This run uses the IHP SG13G2 PDK with a modified .lib file. The gates' delay, capacitance and power values were changed, so the results differ from those of the original IHP SG13G2. The other PDK files (.lef, .gds, wire RC) are unchanged.

--- config.mk ---
export PLATFORM = ihp-sg13g2
export DESIGN_NAME = dp_hpd_detector
export DESIGN_NICKNAME = d
export VERILOG_FILES = /design/src/rtl/dp_hpd_detector.sv
export SDC_FILE = /design/constraint.sdc
export NUM_CORES = 1
export LEC_CHECK = 0
export CAP_MARGIN = 30
export CORE_MARGIN = 20
export CORE_UTILIZATION = 50
export DETAILED_ROUTE_END_ITERATION = 10
export DONT_BUFFER_PORTS = 1
export HOLD_SLACK_MARGIN = 0.02
export LIB_FILES = /design/modified/sg13g2_stdcell_typ_1p20V_25C.lib
export MAX_ROUTING_LAYER = Metal4
export PLACE_DENSITY = 0.67
export SLEW_MARGIN = 25
export SYNTH_ARGS = -nofsm -noshare
export SYNTH_HDL_FRONTEND = slang
export SYNTH_SLANG_ARGS = --single-unit
--- constraint.sdc ---
create_clock -name clk -period 2.7 [get_ports clk]
set_input_delay 0.27 -clock clk [delete_from_list [all_inputs] [get_ports clk]]
set_output_delay 0.27 -clock clk [all_outputs]
set_load 0.01 [all_outputs]
--- src/rtl/dp_hpd_detector.sv ---
// rtl/dp_hpd_detector.sv - DP Hot Plug Detect qualifier (plug / unplug / IRQ / glitch)
//
// Ports:
//   clk         system clock, single domain
//   reset       synchronous active-high reset
//   HPD_Signal  raw HPD pin from the connector, asynchronous to clk
//   HPD_Detect  level, sink connected and qualified
//   HPD_IRQ     one-cycle pulse, valid sink IRQ seen while connected
module dp_hpd_detector #(
  parameter int CLK_FREQ_KHZ = 100000,
  parameter int T_PLUG       = 2 * CLK_FREQ_KHZ,
  parameter int T_IRQ_MIN    = CLK_FREQ_KHZ / 2,
  parameter int T_IRQ_MAX    = CLK_FREQ_KHZ,
  parameter int CNT_W        = $clog2(T_PLUG + 1)
) (
  input  logic clk,
  input  logic reset,
  input  logic HPD_Signal,
  output logic HPD_Detect,
  output logic HPD_IRQ
);

  typedef enum logic [1:0] {
    ST_DISCONNECTED = 2'd0,
    ST_PLUG_WAIT    = 2'd1,
    ST_CONNECTED    = 2'd2,
    ST_LOW_MEAS     = 2'd3
  } state_t;

  // Thresholds pre-cast to counter width so every compare is unsigned at CNT_W.
  localparam logic [CNT_W-1:0] L_PLUG_LAST = CNT_W'(T_PLUG - 1);
  localparam logic [CNT_W-1:0] L_IRQ_MIN   = CNT_W'(T_IRQ_MIN);
  localparam logic [CNT_W-1:0] L_IRQ_MAX   = CNT_W'(T_IRQ_MAX);
  localparam logic [CNT_W-1:0] L_CNT_ONE   = CNT_W'(1);
  localparam logic [CNT_W-1:0] L_CNT_MAX   = {CNT_W{1'b1}};

  logic             r_sync_meta;
  logic             r_sync;
  state_t           r_state;
  logic [CNT_W-1:0] r_cnt;
  logic             r_detect;
  logic             r_irq;

  logic             w_hpd_s;
  logic [CNT_W-1:0] w_cnt_inc;
  state_t           w_state_nxt;
  logic [CNT_W-1:0] w_cnt_nxt;
  logic             w_detect_nxt;
  logic             w_irq_nxt;

  // Two-flop synchroniser; the FSM only ever looks at the second stage.
  always_ff @(posedge clk) begin
    if (reset) begin
      r_sync_meta <= 1'b0;
      r_sync      <= 1'b0;
    end else begin
      r_sync_meta <= HPD_Signal;
      r_sync      <= r_sync_meta;
    end
  end

  assign w_hpd_s = r_sync;

  // Run-length counter never wraps, even if thresholds are misconfigured.
  assign w_cnt_inc = (r_cnt == L_CNT_MAX) ? r_cnt : r_cnt + L_CNT_ONE;

  always_comb begin
    w_state_nxt  = r_state;
    w_cnt_nxt    = r_cnt;
    w_detect_nxt = r_detect;
    w_irq_nxt    = 1'b0;

    unique case (r_state)
      ST_DISCONNECTED: begin
        w_detect_nxt = 1'b0;
        if (w_hpd_s) begin
          // This sample is the first of the qualifying high run.
          w_state_nxt = ST_PLUG_WAIT;
          w_cnt_nxt   = L_CNT_ONE;
        end else begin
          w_cnt_nxt   = '0;
        end
      end

      ST_PLUG_WAIT: begin
        w_detect_nxt = 1'b0;
        if (!w_hpd_s) begin
          // Any low sample restarts qualification from scratch.
          w_state_nxt = ST_DISCONNECTED;
          w_cnt_nxt   = '0;
        end else if (r_cnt >= L_PLUG_LAST) begin
          // This edge takes the T_PLUG-th consecutive high sample.
          w_state_nxt  = ST_CONNECTED;
          w_cnt_nxt    = '0;
          w_detect_nxt = 1'b1;
        end else begin
          w_cnt_nxt    = w_cnt_inc;
        end
      end

      ST_CONNECTED: begin
        w_detect_nxt = 1'b1;
        if (!w_hpd_s) begin
          w_state_nxt = ST_LOW_MEAS;
          w_cnt_nxt   = L_CNT_ONE;
        end else begin
          w_cnt_nxt   = '0;
        end
      end

      ST_LOW_MEAS: begin
        // Detect holds while the low run is still ambiguous between IRQ and unplug.
        if (!w_hpd_s) begin
          if (r_cnt >= L_IRQ_MAX) begin
            // Low run now exceeds the longest IRQ: the sink is gone.
            w_state_nxt  = ST_DISCONNECTED;
            w_cnt_nxt    = '0;
            w_detect_nxt = 1'b0;
          end else begin
            w_cnt_nxt    = w_cnt_inc;
          end
        end else begin
          // Run ended with r_cnt low samples; r_cnt <= T_IRQ_MAX holds here.
          w_state_nxt = ST_CONNECTED;
          w_cnt_nxt   = '0;
          w_irq_nxt   = (r_cnt >= L_IRQ_MIN);
        end
      end

      default: begin
        w_state_nxt  = ST_DISCONNECTED;
        w_cnt_nxt    = '0;
        w_detect_nxt = 1'b0;
      end
    endcase
  end

  always_ff @(posedge clk) begin
    if (reset) begin
      r_state  <= ST_DISCONNECTED;
      r_cnt    <= '0;
      r_detect <= 1'b0;
      r_irq    <= 1'b0;
    end else begin
      r_state  <= w_state_nxt;
      r_cnt    <= w_cnt_nxt;
      r_detect <= w_detect_nxt;
      r_irq    <= w_irq_nxt;
    end
  end

  assign HPD_Detect = r_detect;
  assign HPD_IRQ    = r_irq;

endmodule
--- ihp-sg13g2_excerpts/config.mk ---
# Some lines of ihp-sg13g2/config.mk
# The design's config.mk overrides what is set with ?=.
export DONT_USE_CELLS += \
sg13g2_lgcp_1 \
sg13g2_sighold \
sg13g2_slgcp_1 \
sg13g2_dfrbp_2
export IO_PLACER_V ?= Metal2
export IO_PLACER_H ?= Metal3
export CORE_MARGIN ?= 17.5
export PLACE_DENSITY ?= 0.65
export MIN_ROUTING_LAYER    ?= Metal2
export MAX_ROUTING_LAYER    ?= Metal5
--- ihp-sg13g2_excerpts/tech.lef ---
# Some lines of ihp-sg13g2/lef/sg13g2_tech.lef
LAYER Metal1
  TYPE ROUTING ;
  DIRECTION HORIZONTAL ;
  PITCH 0.42 ;
  WIDTH 0.16 ;
END Metal1
LAYER Metal2
  TYPE ROUTING ;
  DIRECTION VERTICAL ;
  PITCH 0.48 ;
  WIDTH 0.20 ;
END Metal2
LAYER Metal3
  TYPE ROUTING ;
  DIRECTION HORIZONTAL ;
  PITCH 0.42 ;
  WIDTH 0.20 ;
END Metal3
LAYER Metal4
  TYPE ROUTING ;
  DIRECTION VERTICAL ;
  PITCH 0.48 ;
  WIDTH 0.20 ;
END Metal4
LAYER Metal5
  TYPE ROUTING ;
  DIRECTION HORIZONTAL ;
  PITCH 0.42 ;
  WIDTH 0.20 ;
END Metal5
# Some lines of ihp-sg13g2/lef/sg13g2_stdcell.lef
SITE CoreSite
  CLASS CORE ;
  SIZE 0.48 BY 3.78 ;
END CoreSite
--- ihp-sg13g2_excerpts/setRC.tcl ---
# Some lines of ihp-sg13g2/setRC.tcl
# Resistance in kohm and capacitance in pF, per um of wire. Final timing uses extracted values instead.
set_layer_rc -layer Metal2 -resistance 2.53519E-03 -capacitance 1.69121E-04
set_layer_rc -layer Metal3 -resistance 1.54329E-03 -capacitance 1.82832E-04
set_layer_rc -layer Metal4 -resistance 6.31424E-04 -capacitance 1.66454E-04
set_layer_rc -layer Metal5 -resistance 6.84051E-04 -capacitance 8.57431E-05
set_wire_rc -signal -resistance 2.07259E-03 -capacitance 1.73072E-04
set_wire_rc -clock -resistance 2.48603E-03 -capacitance 1.44812E-04
--- ihp-sg13g2_excerpts/modified/cells.lib ---
/* modified .lib: these are not the original PDK's values */
/* An excerpt, not the whole library; the values are the modified ones that the flow read. It holds,
   for a selection of cell families, the type with the most total area after synthesis. Some cells
   of the worst setup path after synthesis are included. Delay tables are given for some arcs of
   that path, cut to the rows and columns near its slews and loads. Where several tables fit an
   arc's edges, the slowest sets its delay; tables that set no delay on this path are left out.
   Further tables are examples, with their first few index points only. Other cells, attributes and
   tables are omitted. */
/* /design/modified/sg13g2_stdcell_typ_1p20V_25C.lib (modified) */
library (sg13g2_stdcell_typ_1p20V_25C) {
  delay_model : table_lookup;
  capacitive_load_unit (1,pf);
  leakage_power_unit : "1pW";
  time_unit : "1ns";
  voltage_unit : "1V";
  nom_voltage : 1.2;
  power_lut_template (POWER_7x7ds1) {
    variable_1 : input_transition_time;
    variable_2 : total_output_net_capacitance;
  }
  lu_table_template (TIMING_DELAY_7x7ds1) {
    variable_1 : input_net_transition;
    variable_2 : total_output_net_capacitance;
  }
  power_lut_template (passive_POWER_7x1ds1) {
    variable_1 : input_transition_time;
  }
  cell (sg13g2_a21oi_1) {
    area : 9.072;
    cell_leakage_power : 141.951;
    pin (Y) {
      direction : "output";
      function : "!((A1*A2)+B1)";
      internal_power () {
        related_pin : "B1";
        rise_power (POWER_7x7ds1) {
          index_1 ("0.0186, 0.0966, 0.174");
          index_2 ("0.001, 0.0234");
          values ( \
            "0.00268983, 0.00322651", \
            "0.00261853, 0.00292801", \
            "0.00280324, 0.0028362" \
          );
        }
      }
    }
    pin (A1) {
      direction : "input";
      capacitance : 0.00226044;
      rise_capacitance : 0.00223944;
      fall_capacitance : 0.00228144;
    }
    pin (A2) {
      direction : "input";
      capacitance : 0.00228712;
      rise_capacitance : 0.00232187;
      fall_capacitance : 0.00225237;
    }
    pin (B1) {
      direction : "input";
      capacitance : 0.00215872;
      rise_capacitance : 0.0022116;
      fall_capacitance : 0.00210584;
    }
  }
  cell (sg13g2_a21oi_2) {
    area : 14.5152;
    pin (Y) {
      direction : "output";
      function : "!((A1*A2)+B1)";
      timing () {
        related_pin : "A2";
        timing_sense : negative_unate;
        timing_type : combinational;
        cell_rise (TIMING_DELAY_7x7ds1) {
          index_1 ("0.0186, 0.0966");
          index_2 ("0.001, 0.0468");
          values ( \
            "0.0744533, 0.271156", \
            "0.114681, 0.31953" \
          );
        }
      }
    }
    pin (A1) {
      direction : "input";
      capacitance : 0.00435978;
      rise_capacitance : 0.00431858;
      fall_capacitance : 0.00440097;
    }
    pin (A2) {
      direction : "input";
      capacitance : 0.00456021;
      rise_capacitance : 0.00462852;
      fall_capacitance : 0.0044919;
    }
    pin (B1) {
      direction : "input";
      capacitance : 0.00423008;
      rise_capacitance : 0.00433624;
      fall_capacitance : 0.00412392;
    }
  }
  cell (sg13g2_and2_1) {
    area : 9.072;
    cell_leakage_power : 133.482;
    pin (X) {
      direction : "output";
      function : "(A*B)";
      timing () {
        related_pin : "A";
        timing_sense : positive_unate;
        timing_type : combinational;
        cell_rise (TIMING_DELAY_7x7ds1) {
          index_1 ("0.0186, 0.0966");
          index_2 ("0.001, 0.0234");
          values ( \
            "0.0729272, 0.14859", \
            "0.108336, 0.18507" \
          );
        }
      }
    }
    pin (A) {
      direction : "input";
      capacitance : 0.00180522;
      rise_capacitance : 0.0018065;
      fall_capacitance : 0.00180393;
    }
    pin (B) {
      direction : "input";
      capacitance : 0.00180065;
      rise_capacitance : 0.00183854;
      fall_capacitance : 0.00176275;
    }
  }
  cell (sg13g2_buf_16) {
    area : 45.36;
    cell_leakage_power : 1787.15;
    pin (X) {
      direction : "output";
      function : "A";
      timing () {
        related_pin : "A";
        timing_sense : positive_unate;
        timing_type : combinational;
        cell_fall (TIMING_DELAY_7x7ds1) {
          index_1 ("0.0186, 0.0966");
          index_2 ("0.001, 0.3744, 0.624");
          values ( \
            "0.0751163, 0.154176, 0.196721", \
            "0.119187, 0.199787, 0.242227" \
          );
        }
      }
    }
    pin (A) {
      direction : "input";
      capacitance : 0.0153449;
      rise_capacitance : 0.0156022;
      fall_capacitance : 0.0150876;
    }
  }
  cell (sg13g2_dfrbpq_1) {
    area : 48.9888;
    cell_leakage_power : 541.147;
    pin (Q) {
      direction : "output";
      function : "IQ";
      timing () {
        related_pin : "CLK";
        timing_sense : non_unate;
        timing_type : rising_edge;
        cell_fall (TIMING_DELAY_7x7ds1) {
          index_1 ("0.0186, 0.0966");
          index_2 ("0.001, 0.0234");
          values ( \
            "0.175885, 0.238395", \
            "0.218759, 0.281412" \
          );
        }
      }
    }
    pin (CLK) {
      direction : "input";
      capacitance : 0.00204956;
      rise_capacitance : 0.00219732;
      fall_capacitance : 0.00187718;
      internal_power () {
        rise_power (passive_POWER_7x1ds1) {
          index_1 ("0.0186, 0.0966");
          values ( \
            "0.0146922, 0.0141785" \
          );
        }
      }
    }
    pin (D) {
      direction : "input";
      capacitance : 0.00105052;
      rise_capacitance : 0.00104305;
      fall_capacitance : 0.00105799;
    }
    pin (RESET_B) {
      direction : "input";
      capacitance : 0.00376413;
      rise_capacitance : 0.00377148;
      fall_capacitance : 0.003758;
    }
    ff (IQ,IQN) {
      clear : "RESET_B'";
      clocked_on : "CLK";
      next_state : "D";
    }
  }
  cell (sg13g2_inv_1) {
    area : 5.4432;
    cell_leakage_power : 67.4134;
    pin (Y) {
      direction : "output";
      function : "!(A)";
      timing () {
        related_pin : "A";
        timing_sense : negative_unate;
        timing_type : combinational;
        cell_rise (TIMING_DELAY_7x7ds1) {
          index_1 ("0.0186, 0.0966");
          index_2 ("0.001, 0.0234");
          values ( \
            "0.0195365, 0.0806521", \
            "0.0378417, 0.12101" \
          );
        }
      }
    }
    pin (A) {
      direction : "input";
      capacitance : 0.0030395;
      rise_capacitance : 0.00309435;
      fall_capacitance : 0.00298465;
    }
  }
  cell (sg13g2_mux2_1) {
    area : 18.144;
    cell_leakage_power : 251.266;
    pin (X) {
      direction : "output";
      function : "(!S*A0)+(S*A1)";
      timing () {
        related_pin : "A0";
        timing_sense : positive_unate;
        timing_type : combinational;
        cell_rise (TIMING_DELAY_7x7ds1) {
          index_1 ("0.0186, 0.0966, 0.174");
          index_2 ("0.001, 0.0234, 0.039");
          values ( \
            "0.100314, 0.189982, 0.246345", \
            "0.145406, 0.235497, 0.291982", \
            "0.176091, 0.267316, 0.323983" \
          );
        }
      }
    }
    pin (A0) {
      direction : "input";
      capacitance : 0.00278055;
      rise_capacitance : 0.00282301;
      fall_capacitance : 0.00273808;
    }
    pin (A1) {
      direction : "input";
      capacitance : 0.00288461;
      rise_capacitance : 0.0029269;
      fall_capacitance : 0.00284232;
    }
    pin (S) {
      direction : "input";
      capacitance : 0.00505031;
      rise_capacitance : 0.00509659;
      fall_capacitance : 0.00500403;
    }
  }
  cell (sg13g2_nand2_1) {
    area : 7.2576;
    cell_leakage_power : 115.369;
    pin (Y) {
      direction : "output";
      function : "!(A*B)";
      timing () {
        related_pin : "A";
        timing_sense : negative_unate;
        timing_type : combinational;
        cell_rise (TIMING_DELAY_7x7ds1) {
          index_1 ("0.0186, 0.0966, 0.174");
          index_2 ("0.001, 0.0234, 0.039");
          values ( \
            "0.0258985, 0.0990207, 0.148309", \
            "0.0498244, 0.147645, 0.198692", \
            "0.0617644, 0.186171, 0.243315" \
          );
        }
      }
    }
    pin (A) {
      direction : "input";
      capacitance : 0.00256848;
      rise_capacitance : 0.0026056;
      fall_capacitance : 0.00253136;
    }
    pin (B) {
      direction : "input";
      capacitance : 0.00265053;
      rise_capacitance : 0.00275547;
      fall_capacitance : 0.00254558;
    }
  }
  cell (sg13g2_nor3_1) {
    area : 9.072;
    cell_leakage_power : 112.199;
    pin (Y) {
      direction : "output";
      function : "!(A+B+C)";
      timing () {
        related_pin : "A";
        timing_sense : negative_unate;
        timing_type : combinational;
        cell_rise (TIMING_DELAY_7x7ds1) {
          index_1 ("0.0186, 0.0966, 0.174");
          index_2 ("0.001, 0.0234");
          values ( \
            "0.0759989, 0.272846", \
            "0.101317, 0.299954", \
            "0.116692, 0.321436" \
          );
        }
      }
    }
    pin (A) {
      direction : "input";
      capacitance : 0.00243889;
      rise_capacitance : 0.00240581;
      fall_capacitance : 0.00247197;
    }
    pin (B) {
      direction : "input";
      capacitance : 0.00244803;
      rise_capacitance : 0.00244025;
      fall_capacitance : 0.00245582;
    }
    pin (C) {
      direction : "input";
      capacitance : 0.002348;
      rise_capacitance : 0.00241071;
      fall_capacitance : 0.00228529;
    }
  }
  cell (sg13g2_o21ai_1) {
    area : 9.072;
    cell_leakage_power : 103.845;
    pin (Y) {
      direction : "output";
      function : "!((A1+A2)*B1)";
      timing () {
        related_pin : "B1";
        timing_sense : negative_unate;
        timing_type : combinational;
        when : "(!A1 * A2)";
        cell_fall (TIMING_DELAY_7x7ds1) {
          index_1 ("0.0186, 0.0966, 0.174");
          index_2 ("0.001, 0.0234");
          values ( \
            "0.0341964, 0.140472", \
            "0.0574769, 0.184694", \
            "0.0698393, 0.222497" \
          );
        }
      }
    }
    pin (A1) {
      direction : "input";
      capacitance : 0.0030344;
      rise_capacitance : 0.00311776;
      fall_capacitance : 0.00295103;
    }
    pin (A2) {
      direction : "input";
      capacitance : 0.00300654;
      rise_capacitance : 0.00317479;
      fall_capacitance : 0.00283829;
    }
    pin (B1) {
      direction : "input";
      capacitance : 0.00288867;
      rise_capacitance : 0.00296966;
      fall_capacitance : 0.00280768;
    }
  }
  cell (sg13g2_or4_1) {
    area : 14.5152;
    cell_leakage_power : 186.163;
    pin (X) {
      direction : "output";
      function : "(A+B+C+D)";
    }
    pin (A) {
      direction : "input";
      capacitance : 0.00225143;
      rise_capacitance : 0.00226289;
      fall_capacitance : 0.00223997;
    }
    pin (B) {
      direction : "input";
      capacitance : 0.00217252;
      rise_capacitance : 0.00220306;
      fall_capacitance : 0.00214199;
    }
    pin (C) {
      direction : "input";
      capacitance : 0.00214402;
      rise_capacitance : 0.00218837;
      fall_capacitance : 0.00209968;
    }
    pin (D) {
      direction : "input";
      capacitance : 0.00207259;
      rise_capacitance : 0.00216332;
      fall_capacitance : 0.00198187;
    }
  }
  cell (sg13g2_or4_2) {
    area : 16.3296;
    pin (X) {
      direction : "output";
      function : "(A+B+C+D)";
      timing () {
        related_pin : "A";
        timing_sense : positive_unate;
        timing_type : combinational;
        cell_fall (TIMING_DELAY_7x7ds1) {
          index_1 ("0.0186, 0.0966, 0.174");
          index_2 ("0.001, 0.0468");
          values ( \
            "0.296581, 0.431404", \
            "0.330089, 0.464668", \
            "0.355075, 0.490081" \
          );
        }
      }
    }
    pin (A) {
      direction : "input";
      capacitance : 0.00223409;
      rise_capacitance : 0.00224338;
      fall_capacitance : 0.00222479;
    }
    pin (B) {
      direction : "input";
      capacitance : 0.00217076;
      rise_capacitance : 0.0021987;
      fall_capacitance : 0.00214283;
    }
    pin (C) {
      direction : "input";
      capacitance : 0.00214324;
      rise_capacitance : 0.00218563;
      fall_capacitance : 0.00210086;
    }
    pin (D) {
      direction : "input";
      capacitance : 0.00206891;
      rise_capacitance : 0.00216038;
      fall_capacitance : 0.00197746;
    }
  }
  cell (sg13g2_tiehi) {
    area : 7.2576;
    cell_leakage_power : 72.5826;
    pin (L_HI) {
      direction : "output";
      function : "1";
    }
  }
  cell (sg13g2_xnor2_1) {
    area : 14.5152;
    cell_leakage_power : 198.662;
    pin (Y) {
      direction : "output";
      function : "!(A^B)";
      timing () {
        related_pin : "A";
        timing_sense : non_unate;
        timing_type : combinational;
        cell_rise (TIMING_DELAY_7x7ds1) {
          index_1 ("0.0186, 0.0966");
          index_2 ("0.001, 0.0234");
          values ( \
            "0.0533082, 0.182687", \
            "0.080299, 0.214211" \
          );
        }
      }
      internal_power () {
        related_pin : "B";
        rise_power (POWER_7x7ds1) {
          index_1 ("0.0186, 0.0966, 0.174");
          index_2 ("0.001, 0.0234, 0.039");
          values ( \
            "0.00851149, 0.00847611, 0.00828301", \
            "0.00815069, 0.00831938, 0.00827839", \
            "0.00815666, 0.00833429, 0.00827545" \
          );
        }
      }
    }
    pin (A) {
      direction : "input";
      capacitance : 0.00517205;
      rise_capacitance : 0.00520258;
      fall_capacitance : 0.00514151;
    }
    pin (B) {
      direction : "input";
      capacitance : 0.00468125;
      rise_capacitance : 0.00470084;
      fall_capacitance : 0.00466165;
    }
  }
}
# results with the modified .lib
# Use of the excerpt's cells after synthesis
synth_cell_usage:
  columns: ["cell", "count", "total_area_um2"]
  rows:
  - ["dfrbpq_1", 24, 1175.7]
  - ["a21oi_1", 13, 117.9]
  - ["a21oi_2", 8, 116.1]
  - ["xnor2_1", 7, 101.6]
  - ["nand2_1", 13, 94.3]
  - ["nor3_1", 6, 54.4]
  - ["and2_1", 5, 45.4]
  - ["buf_16", 1, 45.4]
  - ["o21ai_1", 5, 45.4]
  - ["mux2_1", 2, 36.3]
  - ["or4_1", 2, 29.0]
  - ["inv_1", 5, 27.2]
  - ["or4_2", 1, 16.3]
  - ["tiehi", 1, 7.3]
  - ["types not in the excerpt (20)", 51, 596.9]
  - ["all cells", 144, 2509.3]

# Slew, load and delay along the worst setup path after synthesis
# OpenSTA, ideal clock, no wires.
synth_path_start:
  path_type: "flip-flop to flip-flop"
  launch_clock_arrival_ns: 0.0000
synth_arcs:
  columns: ["cell", "arc", "edge_in_out", "input_slew_ns", "load_cap_pF", "cell_delay_ns"]
  rows:
  - ["dfrbpq_1", "CLK->Q", "rise->fall", 0.0000, 0.0163, 0.2084]
  - ["or4_2", "A->X", "fall->fall", 0.0666, 0.0070, 0.3350]
  - ["a21oi_2", "A2->Y", "fall->rise", 0.0753, 0.0030, 0.1124]
  - ["o21ai_1", "B1->Y", "rise->fall", 0.0708, 0.0063, 0.0783]
  - ["a21o_1", "A1->X", "fall->fall", 0.0776, 0.0032, 0.1765]
  - ["buf_4", "A->X", "fall->fall", 0.0418, 0.0277, 0.1097]
  - ["buf_16", "A->X", "fall->fall", 0.0434, 0.0358, 0.0966]
  - ["a21oi_2", "B1->Y", "fall->rise", 0.0280, 0.0010, 0.0634]
synth_capture:
  t_arrival_ns: 1.1802
  required_ns: 2.5569
  path_slack_ns: 1.3767

# results with the modified .lib
==> results_dict.tcl <==
set metrics [dict create \
    cts_max_level 2 \
    seq_area_frac_synth_pct 46.9 \
    power_density_mw_per_mm2 287 \
    fin_crit_ns 1.91 \
    top_level_ports 5 \
    detail_route.iter0.violations 71 \
    final_cells 170 \
    track_usage_pct 6.27 \
    hold_slack_ns 0.0804 \
    cts_tree "done" \
    core_mm2 0.00480 \
    power.switching_uw 67.0 \
    max_cap_viol_count 0 \
    critPathMaxFanout 8 \
    grt_max_degree 9 \
    p_int_uw 696 \
    initial_core_util_pct 52.3 \
    finalHoldViolCount 0 \
    drt-pass1-iter-count 4 \
    fin_area_mm2 0.00266 \
    arrival_ns 2.01 \
    drtAntennaViolNets 0 \
    seqPwrFrac_pct 84.1 \
    syn-instance-count 144 \
    wire_per_inst_um 21.4 \
    die_w_um 111 \
    cp-end-kind "flip-flop" \
    drv_fanout 0 \
    setup_viol 0 \
    hold_class "in2reg" \
    dominantRegCellSynth "dfrbpq_1" \
    metal3_length_um 1650 \
    pre_cts_ws_ns 0.850 \
    drv_slew 0 \
    wl_um 3630 \
    wl_metal2_um 1960 \
    dieArea_mm2 0.0123 \
    ctsHoldBuffers 0 \
    dp_cells 165 \
    grt_overflow_total 0 \
    max_stage_delay_ns 0.48 \
    yosysMostFrequentCell "dfrbpq_1" \
    area_delta_synth_final_pct 6.15 \
    p_sw_share_pct 8.78 \
    relSlewSlack_pct 82.8 \
    drt-vias-per-instance 6.15 \
    first_global_vias 1065 \
    tap_cells 0 \
    ctsRootBufferMaster "buf_4" \
    antenna_cells 0 \
    wl_metal4_um 18 \
    fmax_ghz 0.522 \
    worstPathCellList "nand4_1 > nor4_2 > nand3_1 > buf_1 > o21ai_1 > nor2b_1" \
    grt_setup_unrepaired "false" \
    drive_above_1_share_pct 9.41 \
    grt_pass1_wl_um 6060 \
    cp_slowest_cell "nand3_1" \
    clkSinkCount 24 \
    critPathRequiredTime_ns 2.79 \
    synth.avg_cell_area_um2 17.4 \
    rows 18 \
    setup_slack_ns 0.786 \
    placed_cell_area_mm2 0.00259 \
    cts_resized 0 \
    post-route-period-util_pct 70.9 \
    final_nets 175 \
    place.gp.congestion 0.553 \
    status "complete, no violations" \
    synth-seq-cells 24 \
    ir_worst_vdd_mv 1.58 \
    dp_hpwl_um 2700 \
    port-buffer-count 0 \
    crit_type "reg2reg" \
    cts.clk_slew.worst_paths_ns 0.05 \
    synth_top_cells_by_count "dfrbpq_1 (24), a21oi_1 (13), nand2_1 (13)" \
    antenna_found_initial 0 \
    drc_errors 0 \
    synth.area.top_cells "dfrbpq_1 (47%), a21oi_1 (4.7%), a21oi_2 (4.6%)" \
    yosys.area.top_type "dfrbpq_1" \
    die_h_um 111 \
    start_kind "flip-flop" \
    total_leakage_power_nw 172 \
    syn_area_mm2 0.00251 \
    clock_skew_ns 0.00775 \
    synth_top_area_share_pct 46.9 \
    num_vias 1046 \
    worst_pin_slew_ns 0.432 \
    cts_made_buffers 5 \
    setup_tns_ns 0 \
    cts_setup_buffers 0 \
    clk_latency_ns 0.24 \
    clockPowerShare_pct 15.1 \
    yosys_warnings 1 \
    combPwrFrac_pct 0.8 \
    synth_cell_types 34 \
    cts_buffer_depth 2 \
]
path summary, 6_finish.rpt:
path | start | to | slack (ns) | cells past startpoint
setup / recovery | r_cnt[0]$_SDFF_PP0_ | r_cnt[5]$_SDFF_PP0_ | 0.79 | 6
hold / removal | reset | r_sync$_SDFF_PP0_ | 0.08 | 1
hold reg to reg | r_sync_meta$_SDFF_PP0_ | r_sync$_SDFF_PP0_ | 0.29 | 1
setup reg to reg | r_cnt[0]$_SDFF_PP0_ | r_cnt[5]$_SDFF_PP0_ | 0.79 | 6
cells in the final DEF, fill, tap and decap left out, types with 2 or more instances in the layout:
cell      instances
or4_1             2
or2_1             2
and2_1            5
a21oi_1          13
xnor2_1           7
nor4_1            2
nand4_1           3
mux2_1            2
a221oi_1          4
buf_1             3
nor3_1            6
dfrbpq_1         24
nor2_1            4
o21ai_1           5
xor2_1            6
nor2b_1           5
tiehi            24
nand3_1           6
nand2_1          13
nand2b_1          4
buf_4             5
a21o_1            4
a21oi_2           8
inv_1             5
sequential cells by signal, summed over array words and instances, names as in the netlist:
register	flops
r_state	2
r_cnt	18
HPD_IRQ	1
r_sync_meta	1
HPD_Detect	1
r_sync	1
power groups by stage:
stage	clock (mW)	combinational [mW]	sequential [mW]
2_1_floorplan	0	0.00521	0.650
3_3_place_gp	0	0.00556	0.650
3_5_place_dp	0	0.00556	0.650
4_1_cts	0.121	0.00560	0.641
5_1_grt	0.132	0.00746	0.641
6_report	0.115	0.00607	0.642
logic make-up (layout without fill, tap and decap cells):
group,count (synthesis),in the layout,share of synthesized area (%)
flip-flops,24,24,46.9
AO/OA/AOI/OAI,35,35,15.9
multiplexers,2,2,1.45
XOR/XNOR,13,13,7.52
AND/OR/NAND/NOR,59,59,22.6
buffers and inverters,10,13,5.35
other,1,24,0.289
worst max-delay path, delay by kind of cell (launching register included):
kind / cells / cell delay (ns)
AOI/OAI and AO/OA: 1 / 0.07
buffers and inverters: 1 / 0.27
DFF: 1 / 0.27
and+or+nand+nor: 4 / 1.17
area by class of cell:
| class | count | area, µm² |
|---|---|---|
| Clock buffer | 5 | 72.6 |
| Fill cell | 277 | 2140 |
| Inverter | 5 | 27.2 |
| Multi-Input combinational cell | 109 | 1190 |
| Sequential cell | 24 | 1180 |
| Tie cell | 24 | 174 |
| Timing Repair Buffer | 3 | 21.8 |
per-stage QoR:
stage               power (mW)  util (%)
global route             0.781      55.5
finish                   0.763      55.5
floorplan                0.655         -
global placement         0.656      54.0
detailed placement       0.656      54.0
CTS                      0.768      55.5
per-layer routing:
metal   vias up  track usage, %  share of wire, %
Metal1      559               -                 -
Metal2      485            11.9                54
Metal3        2            6.77                45
Metal4        0               0              0.50
Metal5        -               -                 0
No activity file was read; power rests on OpenSTA's default activity.
